Note: the PDK is modified. The flow below ran on IHP SG13G2 with a modified .lib file, in which the cells' delays, pin capacitances and power were randomly rescaled. The results are therefore not those of the original IHP SG13G2. The other PDK files (.lef, .gds, wire RC) are unchanged.

===== src/rtl/regfile_wb.sv =====
`default_nettype none
// ============================================================================
// Module   : regfile_wb
// Purpose  : Writeback initiator for the integer register file. Drives the
//            single register-file write port from two result sources:
//              - the single-cycle ALU path (strict priority), and
//              - the multi-cycle load path, buffered in a small FIFO so that
//                load results are not lost while the ALU holds the port.
//            A pending-load scoreboard flags RAW hazards on loads that have
//            been issued but not yet written back.
// Revision : 1.0 - initial release
// ----------------------------------------------------------------------------
// Parameters
//   DEPTH        load-result queue entries (power of two, >= 2)
// Ports
//   clk_i        clock
//   rst_i        asynchronous reset, active-high
//   alu_valid_i  ALU result valid this cycle (always accepted)
//   alu_rd_i     ALU destination index
//   alu_data_i   ALU result
//   alu_stall_o  queue full; upstream should hold further ALU results
//   ld_valid_i   load result valid
//   ld_ready_o   load queue can accept
//   ld_rd_i      load destination index
//   ld_data_i    load data
//   issue_load_i a load is issued this cycle
//   issue_rd_i   destination of the issued load
//   chk_rs1_i    source index 1 to check
//   chk_rs2_i    source index 2 to check
//   hazard_o     chk_rs1_i or chk_rs2_i has a pending load
//   wr_en_o      register-file write enable
//   rd_idx_o     register-file write index
//   rd_data_o    register-file write data
// ============================================================================
module regfile_wb #(
  parameter int DEPTH = 4
) (
  input  logic        clk_i,
  input  logic        rst_i,
  input  logic        alu_valid_i,
  input  logic [4:0]  alu_rd_i,
  input  logic [31:0] alu_data_i,
  output logic        alu_stall_o,
  input  logic        ld_valid_i,
  output logic        ld_ready_o,
  input  logic [4:0]  ld_rd_i,
  input  logic [31:0] ld_data_i,
  input  logic        issue_load_i,
  input  logic [4:0]  issue_rd_i,
  input  logic [4:0]  chk_rs1_i,
  input  logic [4:0]  chk_rs2_i,
  output logic        hazard_o,
  output logic        wr_en_o,
  output logic [4:0]  rd_idx_o,
  output logic [31:0] rd_data_o
);

  // Pointers are exactly log2(DEPTH) bits so they wrap on their own; the
  // occupancy counter needs one extra bit to represent "full".
  localparam int c_PTR_W = (DEPTH > 1) ? $clog2(DEPTH) : 1;
  localparam int c_CNT_W = c_PTR_W + 1;
  localparam logic [c_CNT_W-1:0] c_FULL = c_CNT_W'(DEPTH);

  // --------------------------------------------------------------------------
  // Load-result queue state
  // --------------------------------------------------------------------------
  logic [4:0]         r_q_rd   [DEPTH];
  logic [31:0]        r_q_data [DEPTH];
  logic [c_PTR_W-1:0] r_wptr;
  logic [c_PTR_W-1:0] r_rptr;
  logic [c_CNT_W-1:0] r_count;

  // Pending-load scoreboard, one bit per architectural register.
  logic [31:0]        r_pend;
  logic [31:0]        w_pend_nxt;

  // Registered write port.
  logic               r_wr_en;
  logic [4:0]         r_rd_idx;
  logic [31:0]        r_rd_data;

  logic               w_push;
  logic               w_pop;
  logic               w_empty;
  logic [4:0]         w_head_rd;
  logic [31:0]        w_head_data;

  // --------------------------------------------------------------------------
  // Flow control
  // --------------------------------------------------------------------------
  // Both handshake outputs are held low while reset is asserted so that no
  // upstream unit sees the queue as available before it is usable.
  assign w_empty     = (r_count == '0);
  assign ld_ready_o  = !rst_i && (r_count < c_FULL);
  assign alu_stall_o = !rst_i && (r_count == c_FULL);

  // A push is only admitted against the registered count, so a pop in the
  // same cycle as a full queue does not open a slot until the next cycle.
  assign w_push = ld_valid_i && ld_ready_o;

  // The ALU owns the port whenever it presents a result; the queue only
  // drains in cycles the ALU leaves idle.
  assign w_pop  = !alu_valid_i && !w_empty;

  assign w_head_rd   = r_q_rd[r_rptr];
  assign w_head_data = r_q_data[r_rptr];

  // --------------------------------------------------------------------------
  // Queue storage: data path only, contents are qualified by r_count so no
  // reset is needed here.
  // --------------------------------------------------------------------------
  always_ff @(posedge clk_i) begin
    if (w_push) begin
      r_q_rd[r_wptr]   <= ld_rd_i;
      r_q_data[r_wptr] <= ld_data_i;
    end
  end

  // --------------------------------------------------------------------------
  // Queue pointers and occupancy
  // --------------------------------------------------------------------------
  always_ff @(posedge clk_i or posedge rst_i) begin
    if (rst_i) begin
      r_wptr  <= '0;
      r_rptr  <= '0;
      r_count <= '0;
    end else begin
      if (w_push) begin
        r_wptr <= r_wptr + c_PTR_W'(1);
      end
      if (w_pop) begin
        r_rptr <= r_rptr + c_PTR_W'(1);
      end
      case ({w_push, w_pop})
        2'b10:   r_count <= r_count + c_CNT_W'(1);
        2'b01:   r_count <= r_count - c_CNT_W'(1);
        default: r_count <= r_count;
      endcase
    end
  end

  // --------------------------------------------------------------------------
  // Scoreboard next state
  // --------------------------------------------------------------------------
  // The clear is applied before the set so that a load retiring to the same
  // register that a new load is being issued to leaves the bit set: the
  // younger load is still outstanding. Bit 0 never records a hazard since
  // x0 is hard-wired.
  always_comb begin
    w_pend_nxt = r_pend;
    if (w_pop) begin
      w_pend_nxt[w_head_rd] = 1'b0;
    end
    if (issue_load_i) begin
      w_pend_nxt[issue_rd_i] = 1'b1;
    end
    w_pend_nxt[0] = 1'b0;
  end

  always_ff @(posedge clk_i or posedge rst_i) begin
    if (rst_i) begin
      r_pend <= '0;
    end else begin
      r_pend <= w_pend_nxt;
    end
  end

  // Hazard reflects only the registered scoreboard; an issue in this cycle
  // becomes visible in the next.
  assign hazard_o = ((chk_rs1_i != 5'd0) && r_pend[chk_rs1_i]) ||
                    ((chk_rs2_i != 5'd0) && r_pend[chk_rs2_i]);

  // --------------------------------------------------------------------------
  // Write-port output register
  // --------------------------------------------------------------------------
  // Writes to x0 are suppressed by deasserting the enable, but index and data
  // still follow the selected source and the entry is still consumed.
  always_ff @(posedge clk_i or posedge rst_i) begin
    if (rst_i) begin
      r_wr_en   <= 1'b0;
      r_rd_idx  <= 5'd0;
      r_rd_data <= 32'd0;
    end else if (alu_valid_i) begin
      r_wr_en   <= (alu_rd_i != 5'd0);
      r_rd_idx  <= alu_rd_i;
      r_rd_data <= alu_data_i;
    end else if (w_pop) begin
      r_wr_en   <= (w_head_rd != 5'd0);
      r_rd_idx  <= w_head_rd;
      r_rd_data <= w_head_data;
    end else begin
      r_wr_en   <= 1'b0;
    end
  end

  assign wr_en_o   = r_wr_en;
  assign rd_idx_o  = r_rd_idx;
  assign rd_data_o = r_rd_data;

endmodule
`default_nettype wire


===== config.mk =====
export PLATFORM = ihp-sg13g2
export DESIGN_NAME = regfile_wb
export DESIGN_NICKNAME = d
export VERILOG_FILES = /design/src/rtl/regfile_wb.sv
export SDC_FILE = /design/constraint.sdc
export NUM_CORES = 1
export LEC_CHECK = 0
export BUFFER_PORTS_ARGS = -buffer_cell sg13g2_buf_2
export CORE_MARGIN = 17
export CORE_UTILIZATION = 51
export CTS_CLUSTER_SIZE = 8
export DETAILED_ROUTE_END_ITERATION = 8
export LIB_FILES = /design/modified/sg13g2_stdcell_typ_1p20V_25C.lib
export MAX_ROUTING_LAYER = Metal4
export PLACE_DENSITY = 0.74
export SLEW_MARGIN = 5
export SYNTH_ARGS = -nofsm -noshare
export SYNTH_HDL_FRONTEND = slang
export SYNTH_SLANG_ARGS = --single-unit

===== constraint.sdc =====
create_clock -name clk_i -period 2.8 [get_ports clk_i]
set_input_delay 0.28 -clock clk_i [delete_from_list [all_inputs] [get_ports clk_i]]
set_output_delay 0.28 -clock clk_i [all_outputs]
set_load 0.05 [all_outputs]

===== ihp-sg13g2_excerpts/config.mk =====
# From ihp-sg13g2/config.mk (excerpt)
# A value set with ?= is a default, which the design's own settings replace.
export DONT_USE_CELLS += \
sg13g2_lgcp_1 \
sg13g2_sighold \
sg13g2_slgcp_1 \
sg13g2_dfrbp_2
export CORE_MARGIN ?= 17.5
export PLACE_DENSITY ?= 0.65
export MIN_ROUTING_LAYER    ?= Metal2
export MAX_ROUTING_LAYER    ?= Metal5

===== ihp-sg13g2_excerpts/tech.lef =====
# From ihp-sg13g2/lef/sg13g2_tech.lef (excerpt)
LAYER Metal1
  TYPE ROUTING ;
  DIRECTION HORIZONTAL ;
  PITCH 0.42 ;
  WIDTH 0.16 ;
END Metal1
LAYER Metal2
  TYPE ROUTING ;
  DIRECTION VERTICAL ;
  PITCH 0.48 ;
  WIDTH 0.20 ;
END Metal2
LAYER Metal3
  TYPE ROUTING ;
  DIRECTION HORIZONTAL ;
  PITCH 0.42 ;
  WIDTH 0.20 ;
END Metal3
LAYER Metal4
  TYPE ROUTING ;
  DIRECTION VERTICAL ;
  PITCH 0.48 ;
  WIDTH 0.20 ;
END Metal4
LAYER Metal5
  TYPE ROUTING ;
  DIRECTION HORIZONTAL ;
  PITCH 0.42 ;
  WIDTH 0.20 ;
END Metal5
# From ihp-sg13g2/lef/sg13g2_stdcell.lef (excerpt)
SITE CoreSite
  CLASS CORE ;
  SIZE 0.48 BY 3.78 ;
END CoreSite

===== ihp-sg13g2_excerpts/setRC.tcl =====
# From ihp-sg13g2/setRC.tcl (excerpt)
# kohm/um and pF/um, for estimates until the routed wires are extracted.
set_layer_rc -layer Metal2 -resistance 2.53519E-03 -capacitance 1.69121E-04
set_layer_rc -layer Metal3 -resistance 1.54329E-03 -capacitance 1.82832E-04
set_layer_rc -layer Metal4 -resistance 6.31424E-04 -capacitance 1.66454E-04
set_layer_rc -layer Metal5 -resistance 6.84051E-04 -capacitance 8.57431E-05
set_wire_rc -signal -resistance 2.07259E-03 -capacitance 1.73072E-04
set_wire_rc -clock -resistance 2.48603E-03 -capacitance 1.44812E-04

===== ihp-sg13g2_excerpts/modified/cells.lib =====
/* Modified .lib (not the original IHP SG13G2 values) */
/* Excerpt of the modified library that the flow read. It holds, for a selection of cell families,
   the type with the most total area after synthesis of run 1. Some cells of the worst setup path
   after synthesis of run 1 are included. Some of that path's arcs have their delay table, with only
   the index points near the path's slews and loads. Where several tables fit an arc's edges, the
   slowest sets its delay; tables that set no delay on this path are left out. The other tables are
   samples, cut to their first index points. Other cells, attributes and tables are omitted. */
/* /design/modified/sg13g2_stdcell_typ_1p20V_25C.lib (modified) */
library (sg13g2_stdcell_typ_1p20V_25C) {
  delay_model : table_lookup;
  capacitive_load_unit (1,pf);
  leakage_power_unit : "1pW";
  time_unit : "1ns";
  voltage_unit : "1V";
  nom_voltage : 1.2;
  power_lut_template (POWER_7x7ds1) {
    variable_1 : input_transition_time;
    variable_2 : total_output_net_capacitance;
  }
  lu_table_template (TIMING_DELAY_7x7ds1) {
    variable_1 : input_net_transition;
    variable_2 : total_output_net_capacitance;
  }
  power_lut_template (passive_POWER_7x1ds1) {
    variable_1 : input_transition_time;
  }
  cell (sg13g2_a21oi_1) {
    area : 9.072;
    cell_leakage_power : 124.78;
    pin (Y) {
      direction : "output";
      function : "!((A1*A2)+B1)";
      timing () {
        related_pin : "B1";
        timing_sense : negative_unate;
        timing_type : combinational;
        when : "(A1 * !A2)";
        cell_rise (TIMING_DELAY_7x7ds1) {
          index_1 ("0.0186, 0.0966");
          index_2 ("0.001, 0.0234");
          values ( \
            "0.0500045, 0.201007", \
            "0.0807658, 0.240824" \
          );
        }
      }
    }
    pin (A1) {
      direction : "input";
      capacitance : 0.00440032;
    }
    pin (A2) {
      direction : "input";
      capacitance : 0.00445226;
    }
    pin (B1) {
      direction : "input";
      capacitance : 0.0042023;
    }
  }
  cell (sg13g2_and3_1) {
    area : 12.7008;
    cell_leakage_power : 241.992;
    pin (X) {
      direction : "output";
      function : "(A*B*C)";
      timing () {
        related_pin : "A";
        timing_sense : positive_unate;
        timing_type : combinational;
        cell_rise (TIMING_DELAY_7x7ds1) {
          index_1 ("0.0186, 0.0966, 0.174");
          index_2 ("0.001, 0.0234");
          values ( \
            "0.0602333, 0.11089", \
            "0.081539, 0.132538", \
            "0.0970488, 0.149076" \
          );
        }
      }
    }
    pin (A) {
      direction : "input";
      capacitance : 0.00375287;
    }
    pin (B) {
      direction : "input";
      capacitance : 0.00372133;
    }
    pin (C) {
      direction : "input";
      capacitance : 0.00373327;
    }
  }
  cell (sg13g2_buf_2) {
    area : 9.072;
    cell_leakage_power : 172.468;
    pin (X) {
      direction : "output";
      function : "A";
      timing () {
        related_pin : "A";
        timing_sense : positive_unate;
        timing_type : combinational;
        cell_rise (TIMING_DELAY_7x7ds1) {
          index_1 ("0.0186, 0.0966, 0.174");
          index_2 ("0.078, 0.1296");
          values ( \
            "0.135974, 0.193534", \
            "0.166752, 0.224273", \
            "0.18737, 0.244962" \
          );
        }
      }
    }
    pin (A) {
      direction : "input";
      capacitance : 0.00322169;
    }
  }
  cell (sg13g2_dfrbpq_1) {
    area : 48.9888;
    cell_leakage_power : 760.669;
    pin (Q) {
      direction : "output";
      function : "IQ";
      timing () {
        related_pin : "CLK";
        timing_sense : non_unate;
        timing_type : rising_edge;
        cell_rise (TIMING_DELAY_7x7ds1) {
          index_1 ("0.0186, 0.0966");
          index_2 ("0.001, 0.0234, 0.039");
          values ( \
            "0.189138, 0.268083, 0.320495", \
            "0.234598, 0.314239, 0.366792" \
          );
        }
      }
    }
    pin (CLK) {
      direction : "input";
      capacitance : 0.00276968;
      internal_power () {
        rise_power (passive_POWER_7x1ds1) {
          index_1 ("0.0186, 0.0966, 0.174");
          values ( \
            "0.0100526, 0.00970106, 0.00972508" \
          );
        }
      }
    }
    pin (D) {
      direction : "input";
      capacitance : 0.00141962;
    }
    pin (RESET_B) {
      direction : "input";
      capacitance : 0.00508666;
    }
    ff (IQ,IQN) {
      clear : "RESET_B'";
      clocked_on : "CLK";
      next_state : "D";
    }
  }
  cell (sg13g2_inv_1) {
    area : 5.4432;
    cell_leakage_power : 119.076;
    pin (Y) {
      direction : "output";
      function : "!(A)";
      timing () {
        related_pin : "A";
        timing_sense : negative_unate;
        timing_type : combinational;
        cell_rise (TIMING_DELAY_7x7ds1) {
          index_1 ("0.0186, 0.0966");
          index_2 ("0.001, 0.0234");
          values ( \
            "0.0146009, 0.0602768", \
            "0.0282817, 0.0904391" \
          );
        }
      }
    }
    pin (A) {
      direction : "input";
      capacitance : 0.00398576;
    }
  }
  cell (sg13g2_mux2_1) {
    area : 18.144;
    cell_leakage_power : 386.752;
    pin (X) {
      direction : "output";
      function : "(!S*A0)+(S*A1)";
      internal_power () {
        related_pin : "S";
        rise_power (POWER_7x7ds1) {
          index_1 ("0.0186, 0.0966, 0.174");
          index_2 ("0.001, 0.0234, 0.039");
          values ( \
            "0.00889523, 0.00926822, 0.00929517", \
            "0.00880572, 0.0091598, 0.00921703", \
            "0.00877515, 0.00905984, 0.0091202" \
          );
        }
      }
    }
    pin (A0) {
      direction : "input";
      capacitance : 0.00367033;
    }
    pin (A1) {
      direction : "input";
      capacitance : 0.00380769;
    }
    pin (S) {
      direction : "input";
      capacitance : 0.00666641;
    }
  }
  cell (sg13g2_mux4_1) {
    area : 38.1024;
    pin (X) {
      direction : "output";
      function : "(A0*(!S0*!S1))+(A1*(S0*!S1))+(A2*(!S0*S1))+(A3*(S0*S1))";
      timing () {
        related_pin : "S0";
        timing_sense : negative_unate;
        timing_type : combinational;
        when : "(A2 * !A3 * S1)";
        cell_fall (TIMING_DELAY_7x7ds1) {
          index_1 ("0.0966, 0.174, 0.3294");
          index_2 ("0.001, 0.0234");
          values ( \
            "0.248494, 0.334145", \
            "0.275266, 0.360824", \
            "0.314659, 0.400014" \
          );
        }
      }
    }
    pin (A0) {
      direction : "input";
      capacitance : 0.00367277;
    }
    pin (A1) {
      direction : "input";
      capacitance : 0.00364286;
    }
    pin (A2) {
      direction : "input";
      capacitance : 0.00367099;
    }
    pin (A3) {
      direction : "input";
      capacitance : 0.00375251;
    }
    pin (S0) {
      direction : "input";
      capacitance : 0.0108884;
    }
    pin (S1) {
      direction : "input";
      capacitance : 0.00662383;
    }
  }
  cell (sg13g2_nand2_1) {
    area : 7.2576;
    cell_leakage_power : 82.0581;
    pin (Y) {
      direction : "output";
      function : "!(A*B)";
    }
    pin (A) {
      direction : "input";
      capacitance : 0.00389601;
    }
    pin (B) {
      direction : "input";
      capacitance : 0.00402046;
    }
  }
  cell (sg13g2_nand4_1) {
    area : 10.8864;
    pin (Y) {
      direction : "output";
      function : "!(A*B*C*D)";
      timing () {
        related_pin : "A";
        timing_sense : negative_unate;
        timing_type : combinational;
        cell_fall (TIMING_DELAY_7x7ds1) {
          index_1 ("0.0186, 0.0966, 0.174");
          index_2 ("0.039, 0.0648");
          values ( \
            "0.380238, 0.594642", \
            "0.416013, 0.630935", \
            "0.452072, 0.66708" \
          );
        }
      }
      timing () {
        related_pin : "D";
        timing_sense : negative_unate;
        timing_type : combinational;
        cell_rise (TIMING_DELAY_7x7ds1) {
          index_1 ("0.0186, 0.0966, 0.174");
          index_2 ("0.001, 0.0234");
          values ( \
            "0.0362274, 0.106123", \
            "0.0716332, 0.152594", \
            "0.0928095, 0.19123" \
          );
        }
        cell_fall (TIMING_DELAY_7x7ds1) {
          index_1 ("0.0186, 0.0966");
          index_2 ("0.001, 0.0234, 0.039");
          values ( \
            "0.0879337, 0.276543, 0.406445", \
            "0.115322, 0.307384, 0.437669" \
          );
        }
      }
    }
    pin (A) {
      direction : "input";
      capacitance : 0.00387589;
    }
    pin (B) {
      direction : "input";
      capacitance : 0.00406396;
    }
    pin (C) {
      direction : "input";
      capacitance : 0.00408924;
    }
    pin (D) {
      direction : "input";
      capacitance : 0.00404911;
    }
  }
  cell (sg13g2_nor2b_1) {
    area : 9.072;
    cell_leakage_power : 229.254;
    pin (Y) {
      direction : "output";
      function : "!(A+!B_N)";
      timing () {
        related_pin : "A";
        timing_sense : negative_unate;
        timing_type : combinational;
        cell_rise (TIMING_DELAY_7x7ds1) {
          index_1 ("0.0186, 0.0966");
          index_2 ("0.001, 0.0234");
          values ( \
            "0.0328495, 0.156322", \
            "0.0541763, 0.189125" \
          );
        }
      }
    }
    pin (A) {
      direction : "input";
      capacitance : 0.00283578;
    }
    pin (B_N) {
      direction : "input";
      capacitance : 0.00219795;
    }
  }
  cell (sg13g2_o21ai_1) {
    area : 9.072;
    cell_leakage_power : 120.308;
    pin (Y) {
      direction : "output";
      function : "!((A1+A2)*B1)";
      timing () {
        related_pin : "A1";
        timing_sense : negative_unate;
        timing_type : combinational;
        cell_rise (TIMING_DELAY_7x7ds1) {
          index_1 ("0.0186, 0.0966, 0.174");
          index_2 ("0.001, 0.0234, 0.039");
          values ( \
            "0.0447838, 0.14983, 0.221759", \
            "0.0638834, 0.171541, 0.24366", \
            "0.0763023, 0.190123, 0.262505" \
          );
        }
      }
      internal_power () {
        related_pin : "B1";
        rise_power (POWER_7x7ds1) {
          index_1 ("0.0186, 0.0966");
          index_2 ("0.001, 0.0234");
          values ( \
            "0.00212315, 0.002767", \
            "0.00193088, 0.00247109" \
          );
        }
      }
    }
    pin (A1) {
      direction : "input";
      capacitance : 0.00485503;
    }
    pin (A2) {
      direction : "input";
      capacitance : 0.00481046;
    }
    pin (B1) {
      direction : "input";
      capacitance : 0.00462187;
    }
  }
  cell (sg13g2_or4_1) {
    area : 14.5152;
    cell_leakage_power : 125.35;
    pin (X) {
      direction : "output";
      function : "(A+B+C+D)";
      timing () {
        related_pin : "A";
        timing_sense : positive_unate;
        timing_type : combinational;
        cell_rise (TIMING_DELAY_7x7ds1) {
          index_1 ("0.0186, 0.0966, 0.174");
          index_2 ("0.001, 0.0234");
          values ( \
            "0.08106, 0.164629", \
            "0.132756, 0.216142", \
            "0.168479, 0.253346" \
          );
        }
      }
    }
    pin (A) {
      direction : "input";
      capacitance : 0.00310542;
    }
    pin (B) {
      direction : "input";
      capacitance : 0.00299658;
    }
    pin (C) {
      direction : "input";
      capacitance : 0.00295727;
    }
    pin (D) {
      direction : "input";
      capacitance : 0.00285875;
    }
  }
  cell (sg13g2_tiehi) {
    area : 7.2576;
    cell_leakage_power : 87.0991;
    pin (L_HI) {
      direction : "output";
      function : "1";
    }
  }
  cell (sg13g2_xnor2_1) {
    area : 14.5152;
    cell_leakage_power : 325.261;
    pin (Y) {
      direction : "output";
      function : "!(A^B)";
      timing () {
        related_pin : "A";
        timing_sense : non_unate;
        timing_type : combinational;
        cell_rise (TIMING_DELAY_7x7ds1) {
          index_1 ("0.0186, 0.0966, 0.174");
          index_2 ("0.001, 0.0234, 0.039");
          values ( \
            "0.0478686, 0.164045, 0.243185", \
            "0.0721053, 0.192353, 0.271814", \
            "0.0871615, 0.216803, 0.29695" \
          );
        }
      }
    }
    pin (A) {
      direction : "input";
      capacitance : 0.00550935;
    }
    pin (B) {
      direction : "input";
      capacitance : 0.00498654;
    }
  }
}

(results with the modified .lib)
The excerpt's cells in the synthesized netlist of run 1
- instances and area (cell type ; count ; total area (µm²)):
    dfrbpq_1 ; 224 ; 10973.5
    mux2_1 ; 155 ; 2812.3
    mux4_1 ; 49 ; 1867.0
    o21ai_1 ; 102 ; 925.3
    nand2_1 ; 54 ; 391.9
    nor2b_1 ; 41 ; 372.0
    a21oi_1 ; 33 ; 299.4
    buf_2 ; 22 ; 199.6
    xnor2_1 ; 5 ; 72.6
    nand4_1 ; 5 ; 54.4
    inv_1 ; 9 ; 49.0
    or4_1 ; 2 ; 29.0
    and3_1 ; 1 ; 12.7
    tiehi ; 1 ; 7.3
    types not in the excerpt (16) ; 95 ; 984.9
    all cells ; 798 ; 19050.9

Slew, load and delay along the worst setup path after synthesis of run 1
No wires, ideal clock.
- kind: in2out
- input arrival: 0.2800 ns
- arc by arc (cell type ; timing arc ; transitions ; input slew (ns) ; load (pF) ; cell delay (ns)):
    buf_2 ; A->X ; rise->rise ; 0.0000 ; 0.0828 ; 0.1340
    mux4_1 ; S0->X ; rise->fall ; 0.1415 ; 0.0039 ; 0.2750
    nand4_1 ; D->Y ; fall->rise ; 0.0448 ; 0.0042 ; 0.0587
    nand4_1 ; D->Y ; rise->fall ; 0.0518 ; 0.0041 ; 0.1259
    a21oi_1 ; B1->Y ; fall->rise ; 0.0922 ; 0.0039 ; 0.0998
    nand4_1 ; A->Y ; rise->fall ; 0.0802 ; 0.0500 ; 0.5001
- data arrival time: 1.4736 ns
- data required time: 2.5200 ns
- slack: 1.0464 ns

(results with the modified .lib)
==> results.toml, run 1 <==
[power_and_ir_drop]
power_leakage_nw = 1484
ir_drop_v = 0.008246
p_per_area_nw_per_um2 = 577.8
finalPower_mw = 13.11

[cts]
htreeDepth = 2
clkLatencyLatePin_ns = 0.25
cts_buffers = 33
clock_sinks = 224
cts.clk_slew.worst_paths_ns = 0.02
postCtsSetupBuffers = 0
cts_tree = "built"
cts_root_buf = "buf_8"
cts_resized = 0
clockBufferDepth = 3
ctsHoldBuffers = 0

[sta]
finalSetupViolations = 0
max_freq_ghz = 0.5297
relSlewSlack_pct = 76.77
fin_skew_ns = 0.004911
tns_ns = 0
fin_crit_ns = 1.888
rsz0062_at_grt = "no"
tightest_slew_ns = 0.5826
fin_crit_sh_pct = 67.42
slew_violations = 0
hold_violations = 0
fanout_violations = 0

[global_routing]
grt_pass1_wl_um = 53270
grt_antenna_before_repair = 0
grt_start_max_net_pins = 9
track_usage_pct = 12.07
overflow = 0
grt_pass1_vias = 7544

[yosys]
avgSynthCellArea_um2 = 23.87
synth_top_area_share_pct = 57.60
syn_inst = 798
ys_seq_area_share_pct = 57.60
netlist_area_um2 = 19050
yosys.area.top_type = "dfrbpq_1"
synth_area_leaders = "dfrbpq_1, mux2_1, mux4_1"
yosysWarnings = 1
ys_ff_latch = 224
yosys.cell_types.count = 30

[route]
remaining_drc_errors = 0
post_drt_wl_per_cell_um = 30.40
dr.pass1.iters = 4
dr_total_vias = 6893
drt_iter0_markers = 294
wl_um = 34290
ant_nets = 0
viasPerCell = 6.111

[floorplan]
ios = 135
core_um2 = 36470
rows = 50
die_h_um = 227.3
start_util_pct = 52.24
die_x_um = 227.3
die_area_um2 = 51650
tapCellCount = 0

[worst_setup_path]
worstSetupStartpointType = "flop"
worstSetupPathType = "reg -> reg"
critPathRequiredTime_ns = 2.90
worstPathMaxFanout = 8
cp.arrival_ns = 1.99
critPathCaptureType = "flop"

[finish]
mostFrequentLayoutCells = "dfrbpq_1, mux2_1, tiehi, buf_2, o21ai_1"
antenna_cells = 0
layout_commonest_cell = "dfrbpq_1"
finalNetCount = 1224
drive_gt1_share_pct = 15.69
area_growth_pct = 19.06

[flow_run]
cap_violations = 0

[placement]
io_buffers = 134
gp_congestion = 0.6081
dpl.hpwl_um = 26090

[worst_hold_path]
hold_class = "in -> reg"

[outcome]
status = "completed"
where the power goes:
group | internal (mW) | switching [mW]
registers | 5.88 | 0.724
clock network | 1.99 | 0.943
logic | 1.86 | 1.70
flip-flops by register name, summed over array words and instances (netlist names), 2 cells and up:
register / flops
r_pend: 31
r_q_data: 128
r_count: 3
r_rptr: 2
rd_idx_o: 5
r_q_rd: 20
rd_data_o: 32
r_wptr: 2
worst max-delay path, cell delays in order, from the launching register on:
cell and delay, ns:
dfrbpq_1 0.47, buf_1 0.30, buf_1 0.38, mux4_1 0.35, nor2b_1 0.09, a21oi_1 0.10
o21ai_1 0.04
path summary, 6_finish.rpt:
kind | cells past startpoint | slack [ns] | endpoint | start
worst max-delay path | 6 | 0.91 | rd_data_o[10]$_DFFE_PP0P_ | r_rptr[0]$_DFFE_PP0P_
worst min-delay path | 3 | 0.23 | wr_en_o$_DFF_PP0_ | alu_valid_i
worst max register to register | 6 | 0.91 | rd_data_o[10]$_DFFE_PP0P_ | r_rptr[0]$_DFFE_PP0P_
worst min register to register | 2 | 0.33 | rd_data_o[15]$_DFFE_PP0P_ | rd_data_o[15]$_DFFE_PP0P_
max in group asynchronous | 5 | 1.74 | rd_data_o[8]$_DFFE_PP0P_ | rst_i
min in group asynchronous | 2 | 0.37 | r_pend[5]$_DFF_PP0_ | rst_i
cells by family after synthesis:
logic type / count (synthesis) / synth area share [%]
flops: 224 / 57.60
mux: 204 / 24.56
simple gates: 146 / 6.676
other cells: 1 / 0.03810
compound gates: 146 / 7.094
buf+inv: 71 / 3.571
xor+xnor: 6 / 0.4572
Yosys cell counts (all sizes together):
| master | instances |
|---|---|
| nor4 | 2 |
| or4 | 2 |
| nand3b | 7 |
| inv | 9 |
| nand4 | 5 |
| nand2 | 54 |
| a221oi | 2 |
| xor2 | 1 |
| xnor2 | 5 |
| nand3 | 9 |
| nand2b | 8 |
| mux4 | 49 |
| and2 | 1 |
| mux2 | 155 |
| tiehi | 1 |
| o21ai | 102 |
| dfrbpq | 224 |
| nor3 | 7 |
| nor2b | 41 |
| and3 | 1 |
| buf | 62 |
| a21oi | 33 |
| nor2 | 9 |
| a22oi | 9 |
routing by layer:
metal | GRT usage (%) | vias up | routed length [um]
Metal5 | - | - | 0
Metal4 | 0 | 0 | 450
Metal3 | 14.45 | 85 | 15560
Metal2 | 21.11 | 3169 | 18280
Metal1 | - | 3639 | -
stage by stage:
stage / cell area [um^2] / util, % / setup WS (ns) / hold WS [ns] / std cells
finish: 22680 / 62.19 / 0.9122 / 0.2331 / 1128
global route: 22680 / 62.19 / 0.8063 / 0.2089 / 1128
CTS: 22680 / 62.19 / 0.8857 / 0.2032 / 1128
detailed placement: 21290 / 58.39 / 0.8723 / 0.3201 / 1095
global placement: 21290 / 58.39 / 0.9711 / 0.3154 / 1095
floorplan: 20120 / - / 1.046 / 0.3080 / 945
layout make-up:
class / count / area, um^2
inverter: 9 / 48.99
clock buffer: 33 / 1388
fill: 1735 / 13790
tie: 148 / 1074
multi-input combinational: 502 / 7390
timing repair buffer: 212 / 1807
sequential: 224 / 10970
No activity file was read; power rests on OpenSTA's default activity.
==> run 2, diff against run 1 <==
==> constraint.sdc (replaced) <==
create_clock -name clk_i -period 1.77 [get_ports clk_i]
set_input_delay 0.177 -clock clk_i [delete_from_list [all_inputs] [get_ports clk_i]]
set_output_delay 0.177 -clock clk_i [all_outputs]
set_load 0.05 [all_outputs]
(results with the modified .lib)
==> run 2 against run 1 <==
- clock skew up 0.0014 ns
- utilization up 0.21 points
- first-iteration DRC count down 1.4%
- largest cell class unchanged
- global-route usage down 0.18 points
- clock power up 58%
- largest power group unchanged
- highest routed layer unchanged
- critical path depth unchanged
- clock-buffer cell count unchanged
- sequential share of layout area down 0.16 points
- non-clock buffer count up 8
==> results.toml, run 2 (same netlist as run 1, synthesis figures left out) <==
[finish]
area_growth_pct = 19.46
antenna_cells = 0
layout_commonest_cell = "dfrbpq_1"
largest_register = "r_q_data"
mostFrequentLayoutCells = "dfrbpq_1, mux2_1, tiehi, buf_2, o21ai_1"
finalNetCount = 1232
final_area_um2 = 22760
largest_reg_flops = 128
drive_gt1_share_pct = 16.20

[global_routing]
grt_pass1_vias = 7535
grt_start_max_net_pins = 9
grt_pass1_wl_um = 52550
track_usage_pct = 11.89
overflow = 0
grt_antenna_before_repair = 0

[floorplan]
die_x_um = 227.3
ios = 135
rows = 50
die_h_um = 227.3
start_util_pct = 52.24
die_area_um2 = 51650
core_um2 = 36470
tapCellCount = 0

[route]
dr_total_vias = 6897
dr.pass1.iters = 4
metal4WireLength_um = 568
drt_iter0_markers = 290
post_drt_wl_per_cell_um = 29.76
drt-metal2-wl_um = 18120
wl_metal3_um = 15120
viasPerCell = 6.071
ant_nets = 0
wl_um = 33810
remaining_drc_errors = 0

[worst_setup_path]
critPathCaptureType = "flop"
cp.arrival_ns = 1.63
slowest_stage = "mux4_1"
critPathRequiredTime_ns = 1.87
cpMostUsedCell = "o21ai_1"
crit_buf_inv = 1
critPathMaxStageDelay_ns = 0.38
worstPathMaxFanout = 8
cp_top_family = "multiplexers"
path_cells = "buf_4 > mux4_1 > nor2_1 > nand2_1 > o21ai_1 > o21ai_1"
worstSetupStartpointType = "flop"
worstSetupPathType = "reg -> reg"

[cts]
clockBufferDepth = 3
cts.clk_slew.worst_paths_ns = 0.02
cts_buffers = 33
cts_root_buf = "buf_8"
clock_sinks = 224
htreeDepth = 2
cts_resized = 0
cts_tree = "built"
postCtsSetupBuffers = 0
ctsHoldBuffers = 0
clkLatencyLatePin_ns = 0.25

[power_and_ir_drop]
p_sw_share_pct = 25.62
p_comb_share_pct = 27.5
intPower_mw = 15.44
pwr-share-clk_pct = 22.3
ir_drop_v = 0.01792
switchingPower_mw = 5.319
power_leakage_nw = 1472
p_per_area_nw_per_um2 = 912.2
power_frac_seq_pct = 50.2

[sta]
fin_crit_sh_pct = 86.62
rsz0062_at_grt = "no"
relSlewSlack_pct = 80.85
tightest_slew_ns = 0.4801
slew_violations = 0
hold_violations = 0
fin_crit_ns = 1.533
holdWs_ns = 0.1365
max_freq_ghz = 0.6522
fanout_violations = 0
finalSetupViolations = 0
fin_skew_ns = 0.006353
tns_ns = 0

[placement]
io_buffers = 134
dpl.hpwl_um = 25910
dpl_cell_area_um2 = 21370
gp_congestion = 0.6121

[worst_hold_path]
hold_class = "in -> reg"

[outcome]
status = "completed"

[flow_run]
cap_violations = 0
run 2: power by group through the flow:
| stage | clock (mW) | combinational [mW] | sequential (mW) |
|---|---|---|---|
| floorplan | 0 | 4.03 | 10.8 |
| global route | 4.84 | 6.12 | 10.6 |
| global placement | 0 | 5.63 | 10.4 |
| finish | 4.62 | 5.71 | 10.4 |
| detailed placement | 0 | 5.71 | 10.5 |
| CTS | 4.67 | 5.75 | 10.4 |
run 2: routing by layer:
| metal | track usage [%] | share of wire [%] |
|---|---|---|
| Metal3 | 14.10 | 45 |
| Metal5 | - | 0 |
| Metal4 | 0 | 1.7 |
| Metal2 | 20.98 | 54 |
run 2: tightest hold or removal path, delay by kind of cell:
| kind | cells | cell delay (ns) |
|---|---|---|
| buffers and inverters | 1 | 0.06 |
| AOI/OAI and AO/OA | 2 | 0.08 |
run 2: per-stage QoR:
step	utilization, %	setup slack, ns	std cells	power [mW]
finish	62.40	0.2368	1136	20.76
floorplan	-	0.2224	945	14.80
CTS	62.40	0.2135	1136	20.87
global placement	58.60	0.2072	1103	16.07
detailed placement	58.60	0.2334	1103	16.19
global route	62.40	0.09404	1136	21.61
run 2: layout make-up:
| class | instances | area, um^2 |
|---|---|---|
| Inverter | 9 | 48.99 |
| Sequential cell | 224 | 10970 |
| Fill cell | 1745 | 13710 |
| Tie cell | 148 | 1074 |
| Multi-Input combinational cell | 502 | 7390 |
| Clock buffer | 33 | 1388 |
| Timing Repair Buffer | 220 | 1883 |
run 2: path summary, 6_finish.rpt:
check	startpoint	to	slack, ns	cells past startpoint
max	r_rptr[0]$_DFFE_PP0P_	r_pend[6]$_DFF_PP0_	0.24	6
min	alu_rd_i[4]	wr_en_o$_DFF_PP0_	0.14	3
max reg2reg	r_rptr[0]$_DFFE_PP0P_	r_pend[6]$_DFF_PP0_	0.24	6
min reg2reg	rd_data_o[3]$_DFFE_PP0P_	rd_data_o[3]$_DFFE_PP0P_	0.32	2
max in group asynchronous	rst_i	rd_data_o[6]$_DFFE_PP0P_	1.05	5
min in group asynchronous	rst_i	rd_idx_o[4]$_DFFE_PP0P_	0.23	2
==> run 3, diff against run 2 <==
--- a/config.mk
+++ b/config.mk
@@ -5,6 +5,7 @@
 export SDC_FILE = /design/constraint.sdc
 export NUM_CORES = 1
 export LEC_CHECK = 0
+export ABC_AREA = 1
 export BUFFER_PORTS_ARGS = -buffer_cell sg13g2_buf_2
 export CORE_MARGIN = 17
 export CORE_UTILIZATION = 51
@@ -12,7 +13,8 @@
 export DETAILED_ROUTE_END_ITERATION = 8
 export LIB_FILES = /design/modified/sg13g2_stdcell_typ_1p20V_25C.lib
 export MAX_ROUTING_LAYER = Metal4
-export PLACE_DENSITY = 0.74
+export PLACE_DENSITY = 0.73
+export SKIP_CTS_REPAIR_TIMING = 1
 export SLEW_MARGIN = 5
 export SYNTH_ARGS = -nofsm -noshare
 export SYNTH_HDL_FRONTEND = slang
(results with the modified .lib)
==> run 3 against run 2 <==
- first-iteration DRC count up 31%
- die area up 5.3%
- via count up 30%
- clock power about the same
- clock-buffer cell count unchanged
==> results.toml, run 3 <==
[worst_setup_path]
r2r-end = "rd_data_o[15]$_DFFE_PP0P_"
critPathCaptureType = "flop"
critPathRequiredTime_ns = 1.86
cp.arrival_ns = 1.57
worstPathMaxFanout = 8
worstSetupStartpointType = "flop"
r2r_start = "r_rptr[0]$_DFFE_PP0P_"
rrSetupSlack_ns = 0.29
worstSetupPathType = "reg -> reg"
r2r_cells = 7

[route]
drt_iter0_markers = 380
remaining_drc_errors = 0
dr_total_vias = 8938
wl_um = 38800
viasPerCell = 5.590
dr.pass1.iters = 5
post_drt_wl_per_cell_um = 24.26
ant_nets = 0

[floorplan]
die_x_um = 233.3
die_h_um = 233.3
start_util_pct = 51.84
rows = 52
ios = 135
die_area_um2 = 54410
tapCellCount = 0
core_um2 = 39060

[worst_hold_path]
min_path_cells = 3
hold_class = "in -> reg"
holdCritStartpoint = "ld_rd_i[0]"
hold_end = "r_q_rd[0][0]$_DFFE_PP_"

[outcome]
status = "completed"

[finish]
area_growth_pct = 19.06
largest_reg_flops = 128
antenna_cells = 0
mostFrequentLayoutCells = "dfrbpq_1, a21oi_1, o21ai_1, inv_1, tiehi"
largest_register = "r_q_data"
fill_cells = 2079
finalNonFillerCells = 1599
finalNetCount = 1695
drive_gt1_share_pct = 13.13
layout_commonest_cell = "dfrbpq_1"

[sta]
relSlewSlack_pct = 86.99
fin_crit_sh_pct = 83.67
tightest_slew_ns = 0.3262
fin_crit_ns = 1.481
tns_ns = 0
fanout_violations = 0
rsz0062_at_grt = "no"
slew_violations = 0
finalSetupViolations = 0
max_freq_ghz = 0.6753
fin_skew_ns = 0.005876
hold_violations = 0

[placement]
io_buffers = 134
gp_congestion = 0.6368
post-place-cells = 1566
dpl.hpwl_um = 31110

[global_routing]
grt_start_max_net_pins = 9
grt_antenna_before_repair = 0
overflow = 0
grt_pass1_wl_um = 61120
track_usage_pct = 12.89
grt_pass1_vias = 9215

[yosys]
avgSynthCellArea_um2 = 16.40
synthFlopType = "dfrbpq_1"
ys_top_cells_by_count = "dfrbpq_1, a21oi_1, o21ai_1, inv_1, nor2_1"
synth_top_area_share_pct = 54.19
syn_inst = 1235
yosysWarnings = 1
synth.most_common_cell = "dfrbpq_1"
ys_ff_latch = 224
yosys.cell_types.count = 29
netlist_area_um2 = 20250
synth_area_leaders = "dfrbpq_1, a21oi_1, o21ai_1"
yosys.area.top_type = "dfrbpq_1"
ys_seq_area_share_pct = 54.19

[cts]
clkLatencyLatePin_ns = 0.25
cts_buffers = 33
clockBufferDepth = 3
cts_root_buf = "buf_8"
htreeDepth = 2
cts.clk_slew.worst_paths_ns = 0.02
cts_tree = "built"
clock_sinks = 224

[flow_run]
cap_violations = 0

[power_and_ir_drop]
ir_drop_v = 0.01157
power_leakage_nw = 1532
p_per_area_nw_per_um2 = 876.3
-- run 3: critical path, stage by stage (launching register included) --
cell and delay (ns):
dfrbpq_1 0.37, buf_2 0.16, buf_1 0.18, buf_1 0.19, a21oi_1 0.13, o21ai_1 0.05
nand3b_1 0.13, a22oi_1 0.11
-- run 3: cell type report --
cell class	instances	area (um^2)	share of cell area [%]
Sequential cell	224	10970	45.51
Multi-Input combinational cell	771	7591	31.49
Timing Repair Buffer	262	2188	9.076
Clock buffer	33	1388	5.757
Tie cell	148	1074	4.455
Inverter	161	894.5	3.710
-- run 3: how the worst max path moves through the flow --
stage	startpoint	endpoint	slack (ns)	cells past startpoint
2_1_floorplan	rst_i	r_count[0]$_DFFE_PP0P_	0.36	1
3_3_place_gp	r_rptr[1]$_DFFE_PP0P_	rd_data_o[23]$_DFFE_PP0P_	0.34	8
3_5_place_dp	r_rptr[0]$_DFFE_PP0P_	rd_data_o[15]$_DFFE_PP0P_	0.31	7
4_1_cts	r_rptr[0]$_DFFE_PP0P_	rd_data_o[15]$_DFFE_PP0P_	0.29	7
5_1_grt	r_rptr[0]$_DFFE_PP0P_	rd_data_o[15]$_DFFE_PP0P_	0.16	7
6_report	r_rptr[0]$_DFFE_PP0P_	rd_data_o[15]$_DFFE_PP0P_	0.29	7
-- run 3: kinds of logic after synthesis --
logic type | after synthesis | share of synthesized area, %
other | 1 | 0.03584
xor gates and xnor gates | 6 | 0.4301
buffers and inverters | 239 | 8.288
DFF | 224 | 54.19
AOI/OAI and AO/OA | 359 | 16.36
and+or+nand+nor | 332 | 14.06
muxes | 74 | 6.631
-- run 3: power breakdown --
part | internal, mW | switching, mW
clock | 3.15 | 1.47
sequential | 9.18 | 0.889
combinational | 2.40 | 4.04
-- run 3: metrics by stage --
| step | hold WS (ns) | cell area, um^2 | total power, mW | utilization, % | setup WS (ns) |
|---|---|---|---|---|---|
| after global placement | 0.3098 | 22720 | 16.32 | 58.17 | 0.3427 |
| after global routing | 0.1101 | 24110 | 22.12 | 61.72 | 0.1634 |
| final | 0.1320 | 24110 | 21.13 | 61.72 | 0.2891 |
| after detailed placement | 0.3254 | 22720 | 16.53 | 58.17 | 0.3090 |
| after floorplan | 0.2782 | 21320 | 14.83 | - | 0.3629 |
| after CTS | 0.1064 | 24110 | 21.20 | 61.72 | 0.2880 |
-- run 3: layer usage --
metal | global-route usage, % | wire [um] | part of all wire, %
Metal2 | 24.38 | 21760 | 56
Metal3 | 13.94 | 16160 | 42
Metal4 | 0.06401 | 870 | 2.2
Metal5 | - | 0 | 0
